==> config.mk <==
export PLATFORM = asap7
export DESIGN_NAME = norm_arbiter
export DESIGN_NICKNAME = d
export VERILOG_FILES = /design/src/rtl/norm_arbiter.sv
export SDC_FILE = /design/constraint.sdc
export NUM_CORES = 1
export LEC_CHECK = 0
export BUFFER_PORTS_ARGS = -buffer_cell BUFx4_ASAP7_75t_R
export CAP_MARGIN = 10
export CORE_ASPECT_RATIO = 1.5
export CORE_MARGIN = 1.2
export CORE_UTILIZATION = 55
export CORNER = WC
export CTS_BUF_LIST = BUFx2_ASAP7_75t_R BUFx4_ASAP7_75t_R BUFx8_ASAP7_75t_R
export DETAILED_ROUTE_END_ITERATION = 8
export PLACE_DENSITY = 0.7
export SLEW_MARGIN = 20
export SYNTH_ARGS = -nofsm -noshare
export SYNTH_HDL_FRONTEND = slang
export SYNTH_SLANG_ARGS = --single-unit
==> constraint.sdc <==
# times in ps, capacitances in fF
create_clock -name clk -period 6740 [get_ports clk]
set_input_delay 1011 -clock clk [delete_from_list [all_inputs] [get_ports clk]]
set_output_delay 1011 -clock clk [all_outputs]
set_load 2 [all_outputs]
==> src/rtl/norm_arbiter.sv <==
// Round-robin per-vector arbiter feeding a shared sum-of-squares / floor-sqrt datapath.
// Latency: result pulses 2 cycles after the LEN-th accepted sample; min vector period LEN+3.
// Backpressure: only the owner sees ready (until LEN accepts); the other channel waits for IDLE.
module norm_arbiter #(
    parameter int LEN = 4
) (
    input  logic       clk,
    input  logic       reset,
    input  logic       req0_valid,
    input  logic [7:0] req0_data,
    output logic       req0_ready,
    input  logic       req1_valid,
    input  logic [7:0] req1_data,
    output logic       req1_ready,
    output logic       res_valid,
    output logic       res_id,
    output logic [9:0] res_norm
);

    localparam logic [4:0] LEN_C = 5'(LEN);

    typedef enum logic [1:0] {
        IDLE,
        STREAM,
        DRAIN
    } state_t;

    state_t      state_q, state_d;
    logic        owner_q, owner_d;
    logic        last_q, last_d;
    logic [4:0]  count_q, count_d;
    logic        drain_q, drain_d;
    logic [7:0]  sample_q, sample_d;
    logic        sample_vld_q, sample_vld_d;
    logic [19:0] acc_q, acc_d;
    logic        res_valid_q, res_valid_d;
    logic        res_id_q, res_id_d;
    logic [9:0]  res_norm_q, res_norm_d;

    logic        own_vld;
    logic [7:0]  own_data;
    logic        own_rdy;
    logic [15:0] sq;
    logic [9:0]  root;

    // Bit-serial restoring floor square root: tries each root bit from MSB down.
    function automatic logic [9:0] floor_sqrt(input logic [19:0] v);
        logic [9:0]  r;
        logic [9:0]  t;
        logic [19:0] t2;
        r = '0;
        for (int i = 9; i >= 0; i--) begin
            t  = r | (10'd1 << i);
            t2 = {10'd0, t} * {10'd0, t};
            if (t2 <= v) begin
                r = t;
            end
        end
        return r;
    endfunction

    assign own_vld    = owner_q ? req1_valid : req0_valid;
    assign own_data   = owner_q ? req1_data : req0_data;
    assign own_rdy    = (state_q == STREAM) && (count_q < LEN_C);
    assign req0_ready = own_rdy && !owner_q;
    assign req1_ready = own_rdy && owner_q;
    assign sq         = {8'd0, sample_q} * {8'd0, sample_q};
    assign root       = floor_sqrt(acc_q);

    assign res_valid  = res_valid_q;
    assign res_id     = res_id_q;
    assign res_norm   = res_norm_q;

    // Next-state: arbitration, sample capture, square-accumulate and result launch.
    always_comb begin
        state_d      = state_q;
        owner_d      = owner_q;
        last_d       = last_q;
        count_d      = count_q;
        drain_d      = drain_q;
        sample_d     = sample_q;
        sample_vld_d = 1'b0;
        acc_d        = acc_q;
        res_valid_d  = 1'b0;
        res_id_d     = res_id_q;
        res_norm_d   = res_norm_q;

        if (sample_vld_q) begin
            acc_d = acc_q + {4'd0, sq};
        end

        case (state_q)
            IDLE: begin
                if (req0_valid || req1_valid) begin
                    // On a tie the channel not served last wins.
                    owner_d = (req0_valid && req1_valid) ? ~last_q : !req0_valid;
                    acc_d   = '0;
                    count_d = '0;
                    drain_d = 1'b0;
                    state_d = STREAM;
                end
            end
            STREAM: begin
                if (own_vld && own_rdy) begin
                    sample_d     = own_data;
                    sample_vld_d = 1'b1;
                    count_d      = count_q + 5'd1;
                    if (count_q == LEN_C - 5'd1) begin
                        drain_d = 1'b0;
                        state_d = DRAIN;
                    end
                end
            end
            DRAIN: begin
                // First cycle lets the last square land in acc; second publishes.
                if (drain_q) begin
                    res_valid_d = 1'b1;
                    res_id_d    = owner_q;
                    res_norm_d  = root;
                    last_d      = owner_q;
                    state_d     = IDLE;
                end else begin
                    drain_d = 1'b1;
                end
            end
            default: state_d = IDLE;
        endcase
    end

    // State register with asynchronous reset; a partial vector is simply dropped.
    always_ff @(posedge clk or posedge reset) begin
        if (reset) begin
            state_q      <= IDLE;
            owner_q      <= 1'b0;
            last_q       <= 1'b1;
            count_q      <= '0;
            drain_q      <= 1'b0;
            sample_q     <= '0;
            sample_vld_q <= 1'b0;
            acc_q        <= '0;
            res_valid_q  <= 1'b0;
            res_id_q     <= 1'b0;
            res_norm_q   <= '0;
        end else begin
            state_q      <= state_d;
            owner_q      <= owner_d;
            last_q       <= last_d;
            count_q      <= count_d;
            drain_q      <= drain_d;
            sample_q     <= sample_d;
            sample_vld_q <= sample_vld_d;
            acc_q        <= acc_d;
            res_valid_q  <= res_valid_d;
            res_id_q     <= res_id_d;
            res_norm_q   <= res_norm_d;
        end
    end

endmodule

==> asap7_excerpts/config.mk <==
# Some lines of asap7/config.mk
# The design's config.mk overrides what is set with ?=.
export DONT_USE_CELLS          = *x1p*_ASAP7* *xp*_ASAP7*
export DONT_USE_CELLS          += SDF* ICG*
export IO_PLACER_H             ?= M4
export IO_PLACER_V             ?= M5
export PLACE_DENSITY ?= 0.60
export MIN_ROUTING_LAYER       ?= M2
export MIN_CLK_ROUTING_LAYER   ?= M4
export MAX_ROUTING_LAYER       ?= M7
==> asap7_excerpts/tech.lef <==
# Some lines of asap7/lef/asap7_tech_1x_201209.lef
LAYER M2
  TYPE ROUTING ;
  DIRECTION HORIZONTAL ;
  WIDTH 0.018 ;
  PITCH 0.045 0.036 ;
END M2
LAYER M3
  TYPE ROUTING ;
  DIRECTION VERTICAL ;
  PITCH 0.036 ;
  WIDTH 0.018 ;
END M3
LAYER M4
  TYPE ROUTING ;
  DIRECTION HORIZONTAL ;
  PITCH 0.048 ;
  WIDTH 0.024 ;
END M4
LAYER M5
  TYPE ROUTING ;
  DIRECTION VERTICAL ;
  PITCH 0.048 ;
  WIDTH 0.024 ;
END M5
LAYER M6
  TYPE ROUTING ;
  DIRECTION HORIZONTAL ;
  PITCH 0.064 ;
  WIDTH 0.032 ;
END M6
LAYER M7
  TYPE ROUTING ;
  DIRECTION VERTICAL ;
  PITCH 0.064 ;
  WIDTH 0.032 ;
  TYPE ROUTING ;
  DIRECTION VERTICAL ;
END M7
# Some lines of asap7/lef/asap7sc7p5t_28_R_1x_220121a.lef
SITE asap7sc7p5t
  CLASS CORE ;
  SIZE 0.054 BY 0.270 ;
END asap7sc7p5t
==> asap7_excerpts/setRC.tcl <==
# Some lines of asap7/setRC.tcl
# kohm/um and fF/um, for estimates until the routed wires are extracted.
set_layer_rc -layer M2 -resistance 4.62311E-02 -capacitance 1.84542E-01
set_layer_rc -layer M3 -resistance 3.63251E-02 -capacitance 1.53955E-01
set_layer_rc -layer M4 -resistance 2.03083E-02 -capacitance 1.89434E-01
set_layer_rc -layer M5 -resistance 1.93005E-02 -capacitance 1.71593E-01
set_layer_rc -layer M6 -resistance 1.18619E-02 -capacitance 1.76146E-01
set_layer_rc -layer M7 -resistance 1.25311E-02 -capacitance 1.47030E-01
set_wire_rc -signal -resistance 3.23151E-02 -capacitance 1.73323E-01
set_wire_rc -clock -resistance 5.13971E-02 -capacitance 1.44549E-01
==> asap7_excerpts/cells.lib <==
/* Parts of the Liberty data used for synthesis and timing (excerpt, values as in the source). It
   holds, for a selection of cell families, the type with the most instances after synthesis. Some
   cells of the worst setup path after layout are included. Some of that path's arcs have their
   delay table, in full. Where several tables fit an arc's edges, the slowest sets its delay; tables
   that set no delay on this path are left out. Units and nominal conditions, the same in each file,
   are given once. Everything else is left out. */
/* asap7/lib/NLDM/asap7sc7p5t_AO_RVT_SS_nldm_211120.lib.gz */
library (asap7sc7p5t_AO_RVT_SS_nldm_211120) {
  delay_model : table_lookup;
  capacitive_load_unit (1,ff);
  leakage_power_unit : "1pW";
  time_unit : "1ps";
  voltage_unit : "1V";
  nom_temperature : 100;
  nom_voltage : 0.63;
  operating_conditions (PVT_0P63V_100C) {
    process : 1;
    temperature : 100;
    voltage : 0.63;
  }
  cell (AO21x1_ASAP7_75t_R) {
    area : 0.08748;
    leakage_power () {
      value : 1595.57;
    }
    pin (Y) {
      direction : output;
      function : "(A1 * A2) + (B)";
      max_capacitance : 46.08;
    }
    pin (A1) {
      direction : input;
      capacitance : 0.514506;
    }
    pin (A2) {
      direction : input;
      capacitance : 0.528252;
    }
    pin (B) {
      direction : input;
      capacitance : 0.529141;
    }
  }
}
/* asap7/lib/NLDM/asap7sc7p5t_INVBUF_RVT_SS_nldm_220122.lib.gz */
library (asap7sc7p5t_INVBUF_RVT_SS_nldm_211120) {
  cell (BUFx2_ASAP7_75t_R) {
    area : 0.0729;
    leakage_power () {
      value : 1885.9;
    }
    pin (Y) {
      direction : output;
      function : "A";
      max_capacitance : 92.16;
    }
    pin (A) {
      direction : input;
      capacitance : 0.5065;
    }
  }
  cell (INVx1_ASAP7_75t_R) {
    area : 0.04374;
    leakage_power () {
      value : 707.158;
    }
    pin (Y) {
      direction : output;
      function : "!A";
      max_capacitance : 46.08;
    }
    pin (A) {
      direction : input;
      capacitance : 0.578766;
    }
  }
}
/* asap7/lib/NLDM/asap7sc7p5t_OA_RVT_SS_nldm_211120.lib.gz */
library (asap7sc7p5t_OA_RVT_SS_nldm_211120) {
  lu_table_template (delay_template_7x7_x1) {
    variable_1 : input_net_transition;
    variable_2 : total_output_net_capacitance;
  }
  cell (OA21x2_ASAP7_75t_R) {
    area : 0.10206;
    leakage_power () {
      value : 2495.68;
    }
    pin (Y) {
      direction : output;
      function : "(A1 * B) + (A2 * B)";
      max_capacitance : 92.16;
      timing () {
        related_pin : "A2";
        timing_sense : positive_unate;
        timing_type : combinational;
        cell_fall (delay_template_7x7_x1) {
          index_1 ("5, 10, 20, 40, 80, 160, 320");
          index_2 ("1.44, 2.88, 5.76, 11.52, 23.04, 46.08, 92.16");
          values ( \
            "36.3542, 41.6425, 50.3107, 65.4492, 93.8916, 149.887, 261.491", \
            "37.5115, 42.8057, 51.4947, 66.6282, 95.089, 151.069, 262.691", \
            "40.2472, 45.5464, 54.2292, 69.3836, 97.8438, 153.856, 265.462", \
            "46.4492, 51.7218, 60.1648, 75.3019, 103.77, 159.76, 271.35", \
            "56.8295, 62.3002, 71.2346, 86.4536, 114.849, 170.728, 282.341", \
            "70.5312, 76.339, 85.5369, 101.148, 129.934, 185.633, 297.183", \
            "88.6394, 95.0506, 104.884, 120.912, 149.792, 206.081, 318.103" \
          );
        }
      }
    }
    pin (A1) {
      direction : input;
      capacitance : 0.513005;
    }
    pin (A2) {
      direction : input;
      capacitance : 0.542924;
    }
    pin (B) {
      direction : input;
      capacitance : 0.531608;
    }
  }
}
/* asap7/lib/NLDM/asap7sc7p5t_SEQ_RVT_SS_nldm_220123.lib */
library (asap7sc7p5t_SEQ_RVT_SS_nldm_220123) {
  lu_table_template (delay_template_7x7) {
    variable_1 : input_net_transition;
    variable_2 : total_output_net_capacitance;
  }
  cell (DFFASRHQNx1_ASAP7_75t_R) {
    area : 0.37908;
    pin (QN) {
      direction : output;
      function : "IQN";
      max_capacitance : 46.08;
      timing () {
        related_pin : "CLK";
        timing_sense : non_unate;
        timing_type : rising_edge;
        cell_fall (delay_template_7x7) {
          index_1 ("5, 10, 20, 40, 80, 160, 320");
          index_2 ("0.72, 1.44, 2.88, 5.76, 11.52, 23.04, 46.08");
          values ( \
            "80.3453, 89.6984, 103.894, 124.444, 157.11, 215.258, 327.35", \
            "82.1774, 91.5516, 105.75, 126.286, 158.988, 217.08, 329.112", \
            "85.879, 95.2297, 109.433, 129.978, 162.66, 220.817, 332.963", \
            "92.7843, 102.134, 116.347, 136.878, 169.595, 227.733, 339.94", \
            "103.8, 113.186, 127.4, 147.952, 180.674, 238.76, 350.848", \
            "119.48, 128.851, 143.06, 163.615, 196.357, 254.443, 366.515", \
            "141.763, 151.05, 165.217, 185.76, 218.484, 276.574, 388.898" \
          );
        }
      }
    }
    pin (CLK) {
      direction : input;
      capacitance : 0.433982;
    }
    pin (D) {
      direction : input;
      capacitance : 0.527811;
    }
    pin (RESETN) {
      direction : input;
      capacitance : 0.704025;
    }
    pin (SETN) {
      direction : input;
      capacitance : 1.02641;
    }
    ff (IQN,IQNN) {
      clear : "!SETN";
      clocked_on : "CLK";
      next_state : "!D";
      preset : "!RESETN";
    }
  }
}
/* asap7/lib/NLDM/asap7sc7p5t_SIMPLE_RVT_SS_nldm_211120.lib.gz */
library (asap7sc7p5t_SIMPLE_RVT_SS_nldm_211120) {
  lu_table_template (delay_template_7x7_x1) {
    variable_1 : input_net_transition;
    variable_2 : total_output_net_capacitance;
  }
  cell (XNOR2x1_ASAP7_75t_R) {
    area : 0.17496;
    pin (Y) {
      direction : output;
      function : "(A * B) + (!A * !B)";
      max_capacitance : 46.08;
      timing () {
        related_pin : "B";
        timing_sense : positive_unate;
        timing_type : combinational;
        when : "A";
        cell_fall (delay_template_7x7_x1) {
          index_1 ("5, 10, 20, 40, 80, 160, 320");
          index_2 ("0.72, 1.44, 2.88, 5.76, 11.52, 23.04, 46.08");
          values ( \
            "25.6039, 29.362, 36.19, 49.0991, 74.3817, 124.665, 224.967", \
            "27.3878, 31.1442, 37.9753, 50.8912, 76.1855, 126.468, 226.774", \
            "31.0089, 34.7693, 41.5887, 54.5123, 79.8157, 130.099, 230.442", \
            "37.6758, 41.4012, 48.2223, 61.1759, 86.5101, 136.838, 237.168", \
            "47.159, 50.9787, 57.9874, 70.9443, 96.3094, 146.604, 246.973", \
            "59.9418, 64.0794, 71.2267, 84.2843, 109.679, 159.972, 260.304", \
            "75.9462, 80.4552, 88.0452, 101.299, 126.526, 176.738, 277.185" \
          );
        }
      }
    }
    pin (A) {
      direction : input;
      capacitance : 1.3931;
    }
    pin (B) {
      direction : input;
      capacitance : 1.40192;
    }
  }
  cell (XNOR2x2_ASAP7_75t_R) {
    area : 0.16038;
    leakage_power () {
      value : 3279.96;
    }
    pin (Y) {
      direction : output;
      function : "(A * B) + (!A * !B)";
      max_capacitance : 92.16;
    }
    pin (A) {
      direction : input;
      capacitance : 0.902191;
    }
    pin (B) {
      direction : input;
      capacitance : 0.858791;
    }
  }
}
# Word-level counts from Yosys, hierarchy flattened

Cells that the tools add are included.

Output and inout port bits: 14
Bits in registers: 51
Logic and storage cells: 91
Input port bits: 20

Bitwise gates (word level): 1
Multipliers: 10
Mux-type cells: 32
Eq/ne operators: 7
Add/subtract/negate cells: 2
Order comparisons: 11
Reductions and logical operators: 17

Operator list:

| cell                 | count |
|---|---|
| $le 20x20->1         | 9 |
| $mul 10x10->20       | 9 |
| $mux 20              | 3 |
| $add 20x16->20       | 1 |
| $le 19x20->1 const A | 1 |
| $mul 8x8->16         | 1 |
| $mux 8               | 2 |
| $mux 5               | 3 |
| $mux 1               | 10 |
| $mux 10              | 1 |
| $mux 2               | 5 |
| $pmux 5 s2           | 1 |
| $mux 9               | 1 |
| $reduce_and 4->1     | 2 |
| $mux 7               | 1 |
| $mux 6               | 1 |
| $pmux 2 s3           | 1 |
| $reduce_and 2->1     | 3 |
| $add 5x1->5 const B  | 1 |
| $eq 5x2->1 const B   | 1 |
| $logic_and 1x1->1    | 5 |
| $lt 5x3->1 const B   | 1 |
| $mux 4               | 1 |
| $ne 2x1->1 const B   | 2 |
| 12 further kinds     | 14 |

# Longest topological paths before layout

Word-level depth: 29
Mapped depth: 107
Depth with buffers taken out: 98

# Least setup slack after synthesis

Ideal clock, no wire load.

Kind: reg2reg
From: register acc_q[19]
To: register res_norm_q[0], in the netlist res_norm[0]
Stages on the path, launching flop included: 105
Required time: 6704.6 ps
Setup time: 35.4 ps
Arrival time: 5347.8 ps
Setup slack: 1356.8 ps
Clock period less this slack: 5383.2 ps
Path buffers: 10
Cell sequence: DFFASRHQNx1 -> BUFx6f -> INVx3 -> OR3x1 -> AO21x1 -> OA211x2 -> OR3x2 -> NAND2x2 -> INVx2 -> BUFx6f -> AND3x1 -> AOI211x1 -> XNOR2x2 -> AOI221x1 -> INVx2 -> AO32x1 -> OR3x1 -> XNOR2x2 -> [... 69 more ...] -> MAJx2 -> MAJx2 -> MAJx2 -> MAJx2 -> OA21x2 -> OA21x2 -> OA22x2 -> MAJx2 -> AO21x1 -> XNOR2x2 -> NAND2x1 -> OA21x2 -> AO221x1 -> OA211x2 -> OR5x1 -> INVx1 -> OA21x2 -> AO221x2

Cells in the longest elaborated chain, start to end: 29

RTL lines:

| what                     | line | text |
|---|---|---|
| start: declaration       | 35   | `logic [19:0] acc_q, acc_d;` |
| start signal: assignment | 140  | `acc_q <= '0;` |
| start signal: assignment | 152  | `acc_q <= acc_d;` |
| $le 19x20->1             | 55   | `if (t2 <= v) begin` |
| $mux 10                  | 55   |  |
| $mul 10x10->20           | 54   | `t2 = {10'd0, t} * {10'd0, t};` |
| $le 20x20->1             | 55   |  |
| $mux 9                   | 55   |  |
| $mul 10x10->20           | 54   |  |
| $le 20x20->1             | 55   |  |
| $mux 8                   | 55   |  |
| [... 13 more ...]        | --   |  |
| $le 20x20->1             | 55   |  |
| $mux 3                   | 55   |  |
| $mul 10x10->20           | 54   |  |
| $le 20x20->1             | 55   |  |
| $mux 2                   | 55   |  |
| $mul 10x10->20           | 54   |  |
| $le 20x20->1 (*)         | 55   |  |
| $mux 1 (*)               | 55   |  |
| end signal: assignment   | 155  | `res_norm_q <= res_norm_d;` |
| end: declaration         | 38   | `logic [9:0] res_norm_q, res_norm_d;` |

Mark *: on every way between the ends. The rest lies on a longest branch, timed or not.
A chain may end at the register's enable or synchronous reset.

# Worst setup path in the final report

From: register acc_q[14]
To: register res_norm_q[0], in the netlist res_norm[0]

The elaborated chain is that of the path after synthesis.

# The excerpt's cells in the synthesized netlist

Cells by type:

| cell                          | count | area (um^2) |
|---|---|---|
| INVx1                         | 190   | 8.311 |
| XNOR2x2                       | 141   | 22.614 |
| BUFx2                         | 127   | 9.258 |
| AO21x1                        | 110   | 9.623 |
| OA21x2                        | 94    | 9.594 |
| DFFASRHQNx1                   | 51    | 19.333 |
| XNOR2x1                       | 8     | 1.400 |
| types not in the excerpt (44) | 959   | 112.703 |
| all cells                     | 1680  | 192.835 |

# Cell delays on the worst setup path of the routed design

With extracted wires. A load is pins plus wire; the timer also models wire resistance, so a delay can differ from the table's value at that load.

Kind: reg2reg
Launch clock arrival: 72.5 ps

Arc by arc:

| cell              | pins    | edges      | input wire delay (ps) | slew at the input (ps) | load (fF) | arc delay (ps) | output arrival (ps) |
|---|---|---|---|---|---|---|---|
| DFFASRHQNx1       | CLK->QN | rise->fall | 0.0                   | 31.2                   | 13.07     | 172.8          | 245.3 |
| BUFx2             | A->Y    | fall->fall | 0.3                   | 162.1                  | 11.35     | 92.7           | 338.3 |
| AND3x1            | A->Y    | fall->fall | 3.5                   | 71.9                   | 2.32      | 46.3           | 388.2 |
| AO21x1            | B->Y    | fall->fall | 0.1                   | 31.2                   | 1.02      | 39.4           | 427.7 |
| OA211x2           | B->Y    | fall->fall | 0.0                   | 18.4                   | 1.15      | 55.8           | 483.5 |
| OR3x2             | B->Y    | fall->fall | 0.1                   | 24.8                   | 4.65      | 69.8           | 553.3 |
| NAND2x2           | A->Y    | fall->rise | 0.5                   | 41.4                   | 17.91     | 79.0           | 632.9 |
| INVx2             | A->Y    | rise->fall | 1.7                   | 147.1                  | 19.24     | 102.3          | 737.0 |
| XNOR2x1           | B->Y    | fall->fall | 1.9                   | 131.5                  | 2.82      | 66.2           | 805.0 |
| OA211x2           | B->Y    | fall->fall | 0.1                   | 58.1                   | 0.56      | 67.7           | 872.8 |
| OA21x2            | A1->Y   | fall->fall | 0.0                   | 20.9                   | 0.94      | 38.2           | 911.1 |
| AOI221x1          | B1->Y   | fall->rise | 0.1                   | 15.0                   | 1.89      | 33.1           | 944.3 |
| [... 82 more ...] | --      | --         | --                    | --                     | --        | --             | -- |
| OA21x2            | A2->Y   | fall->fall | 0.0                   | 13.8                   | 0.50      | 35.1           | 5860.0 |
| OA22x2            | B1->Y   | fall->fall | 0.0                   | 13.2                   | 2.12      | 44.2           | 5904.2 |
| XOR2x2            | B->Y    | fall->fall | 0.2                   | 24.0                   | 1.27      | 44.1           | 5948.5 |
| OA211x2           | A2->Y   | fall->fall | 0.1                   | 17.7                   | 0.61      | 48.4           | 5996.9 |
| AO21x1            | B->Y    | fall->fall | 0.0                   | 22.2                   | 1.19      | 38.4           | 6035.4 |
| OA21x2            | A2->Y   | fall->fall | 0.1                   | 21.9                   | 0.58      | 37.7           | 6073.2 |
| AO221x1           | B1->Y   | fall->fall | 0.1                   | 13.5                   | 1.13      | 46.3           | 6119.6 |
| OA211x2           | A2->Y   | fall->fall | 0.1                   | 26.4                   | 0.53      | 50.5           | 6170.1 |
| OR5x1             | C->Y    | fall->fall | 0.0                   | 22.3                   | 0.83      | 71.6           | 6241.7 |
| INVx1             | A->Y    | fall->rise | 0.1                   | 27.6                   | 1.15      | 20.4           | 6262.2 |
| OA21x2            | B->Y    | rise->rise | 0.2                   | 24.5                   | 0.65      | 33.2           | 6295.5 |
| AO221x2           | B2->Y   | rise->rise | 0.1                   | 13.6                   | 0.70      | 39.2           | 6334.8 |

Arrival time: 6334.8 ps
Required time: 6784.4 ps
Setup slack: 449.5 ps

==> key figures <==
Cells and area
  • Fraction of layout cells with a size suffix above 1: 39.34%
  • Area delta synth->final: 1.989%
  • Fill cell count: 1,937
  • Post-layout instance area: 196.7 um^2
  • Diodes inserted: 0
  • Non-Filler Instances: 1,833
  • Layout Nets: 1,763

STA
  • RSZ-0062 raised after global routing: no
  • FMAX: 159.0 MHz
  • Period minus WS final: 6290 ps
  • Clock Skews: 5.140 ps
  • # setup viols final: 0
  • Final worst path period share: 93.33%
  • Worst slew pin tran: 244.8 ps
  • Worst slew margin: 23.51%
  • Max-slew violation count: 0
  • Setup TNS: 0 ps
  • Hold Violations, Final: 0
  • Final worst slack: 449.5 ps

GRT
  • Largest net degree at the start of global routing: 43
  • GRT overflow: 0
  • Gr usage total: 12.48%
  • First-pass GRT wire length: 7201 um
  • Vias in the first global route: 13,750

Routing
  • M2 wire length: 1401 um
  • Vias: 14,961
  • DRC: 0
  • M3 wire length: 2827 um
  • Drt first pass iters: 4
  • Vias/cell: 8.162
  • WL per Instance: 2.598 um
  • Remaining antenna violation count after routing: 0
  • WL M4: 333 um
  • Detailed Route Iter0 Violations: 315
  • WL final: 4763 um

Worst setup path
  • CP max FO: 26
  • Reg2Reg Setup Slack: 450 ps
  • Critical Path AT: 6335 ps
  • Endpoint class of the critical path: register
  • Startpoint Class: register
  • Crit path max-delay cell type: FAx1
  • R2R Path Start: acc_q[14]
  • Largest stage delay, worst path: 180 ps
  • Setup crit start: acc_q[14]
  • Most frequent CP cell: FAx1
  • CP Class: register to register
  • Critical Path RT: 6784 ps

Clock network
  • Clock Sinks: 51
  • TritonCTS clock tree: done
  • Setup repair bufs after CTS: 0
  • Post-CTS Resized: 0
  • Hold buffers post-CTS: 0
  • Clock Pin Slew Worst Setup and Hold Paths: 31 ps
  • Max H-tree Level: 2
  • Max clock buf depth: 2
  • Inserted Clock Buffers: 5
  • Worst skew pair latency: 74 ps
  • Clk root buf: BUFx8

Placement
  • # placed instances: 1,818
  • DP HPWL: 3851 um
  • Placed cell area: 194.6 um^2
  • Number of port buffers: 33
  • Worst slack at placement: 510.9 ps
  • GP Congestion: 0.6076

Synth
  • FF+latch count, synth: 51
  • Mapped Cells: 1,680
  • Asr flop ratio synth: 100.0%
  • Top post-synthesis cells by area: XNOR2x2, DFFASRHQNx1, FAx1
  • Top FF cell, synth: DFFASRHQNx1
  • Cell variety after synth: 51
  • Count leader, synth: INVx1
  • Synth Warn #: 1
  • Synth area leader: XNOR2x2
  • Sequential cell area fraction in the yosys report: 10.03%
  • Top post-synthesis cells by count: INVx1, XNOR2x2, BUFx2
  • Share of the synthesized area in the top cell type: 11.73%
  • Syn Std Cell Area: 192.8 um^2
  • Avg Cell Area, Syn: 0.1148 um^2

Floorplan
  • Ports: 34
  • Die ar.: 448.1 um^2
  • Core Area: 345.4 um^2
  • Row cnt: 84
  • Starting density of the core: 55.83%
  • Die width: 17.69 um
  • Die Ht: 25.33 um

Hold path
  • Worst hold start: count_q[2]
  • Worst hold path type: register to register

Job
  • Max-cap viol count: 0

Status
  • Outcome: completed
## registers in the layout (all words and copies together), names as in the netlist, 2 cells and up
name,count
acc_q,20
res_norm,10
state_q,2
count_q,5
sample_q,8
## layer usage
metal | GRT usage, % | share of wire, % | vias to the layer above
M2 | 22.58 | 29 | 8578
M4 | 0.9680 | 7.0 | 111
M7 | 0 | 0 | -
M5 | 3.722 | 4.2 | 0
M1 | - | - | 5462
M3 | 31.90 | 59 | 810
M6 | 0 | 0 | 0
## final cells by class
type / instances / area, um^2 / share of cell area (%)
multi-input combinational: 1293 / 154.1 / 78.37
tie: 51 / 2.231 / 1.134
timing repair buffer: 67 / 6.036 / 3.069
tap: 168 / 4.899 / 2.491
sequential: 51 / 19.33 / 9.830
inverter: 195 / 8.675 / 4.411
clock inverter: 3 / 0.4957 / 0.2521
clock buffer: 5 / 0.8748 / 0.4448
## metrics by stage
step	utilization (%)	hold WS (ps)
final	56.94	82.99
after global routing	56.94	87.79
after CTS	56.75	83.69
after detailed placement	56.35	83.78
after global placement	56.35	82.76
after floorplan	-	79.21
## cells by family after synthesis
group | count (synthesis) | share of synthesized area [%]
xor gates and xnor gates | 191 | 15.95
and+or+nand+nor | 531 | 25.40
DFF | 51 | 10.03
adders and majority gates | 128 | 11.70
other | 1 | 0.02268
AOI/OAI and AO/OA | 443 | 26.88
buffers and inverters | 335 | 10.03
## path summary, 6_finish.rpt
kind / depth (start not counted) / end
worst min register to register: 1 / count_q[2]
worst min-delay path: 1 / count_q[2]
max in group asynchronous: 3 / last_q
worst max-delay path: 96 / res_norm[0]
worst max register to register: 96 / res_norm[0]
min in group asynchronous: 2 / acc_q[3]
## placed cells by master (no fill, tap or decap), types with 4 or more instances in the layout
master	synthesis	final
AOI211x1	7	7
INVx2	2	5
NOR3x1	8	8
OAI21x1	28	28
OR3x1	72	72
AO211x2	5	5
OR2x2	52	52
BUFx4	0	33
XNOR2x1	8	8
BUFx2	127	29
AND3x1	84	84
BUFx8	0	5
AOI221x1	5	5
DFFASRHQNx1	51	51
OA211x2	60	60
XOR2x2	42	42
TIEHIx1	1	51
OR5x1	8	8
AO22x1	8	8
OAI22x1	8	8
MAJx2	49	49
AO221x1	20	20
BUFx4f	0	4
AO21x1	110	110
OR4x1	21	21
AND4x1	18	18
XNOR2x2	141	141
OA22x2	8	8
OA21x2	94	94
INVx1	190	188
FAx1	79	79
AND2x2	93	93
AOI21x1	32	32
AO32x1	24	24
NOR2x1	63	63
AO31x2	5	5
AOI22x1	12	12
NAND3x1	8	8
OA31x2	10	10
NAND2x1	94	94
## critical path, delay by kind of cell, from the launching register on
| kind | cells | cell delay (ps) |
|---|---|---|
| buffers and inverters | 14 | 657 |
| DFF | 1 | 173 |
| and+or+nand+nor | 22 | 1118 |
| adders and majority gates | 17 | 1908 |
| AOI/OAI and AO/OA | 33 | 1771 |
| xor gates and xnor gates | 10 | 596 |
Power is not shown: default switching activity piles up to over one toggle a cycle in this logic, so the estimate is an artifact.
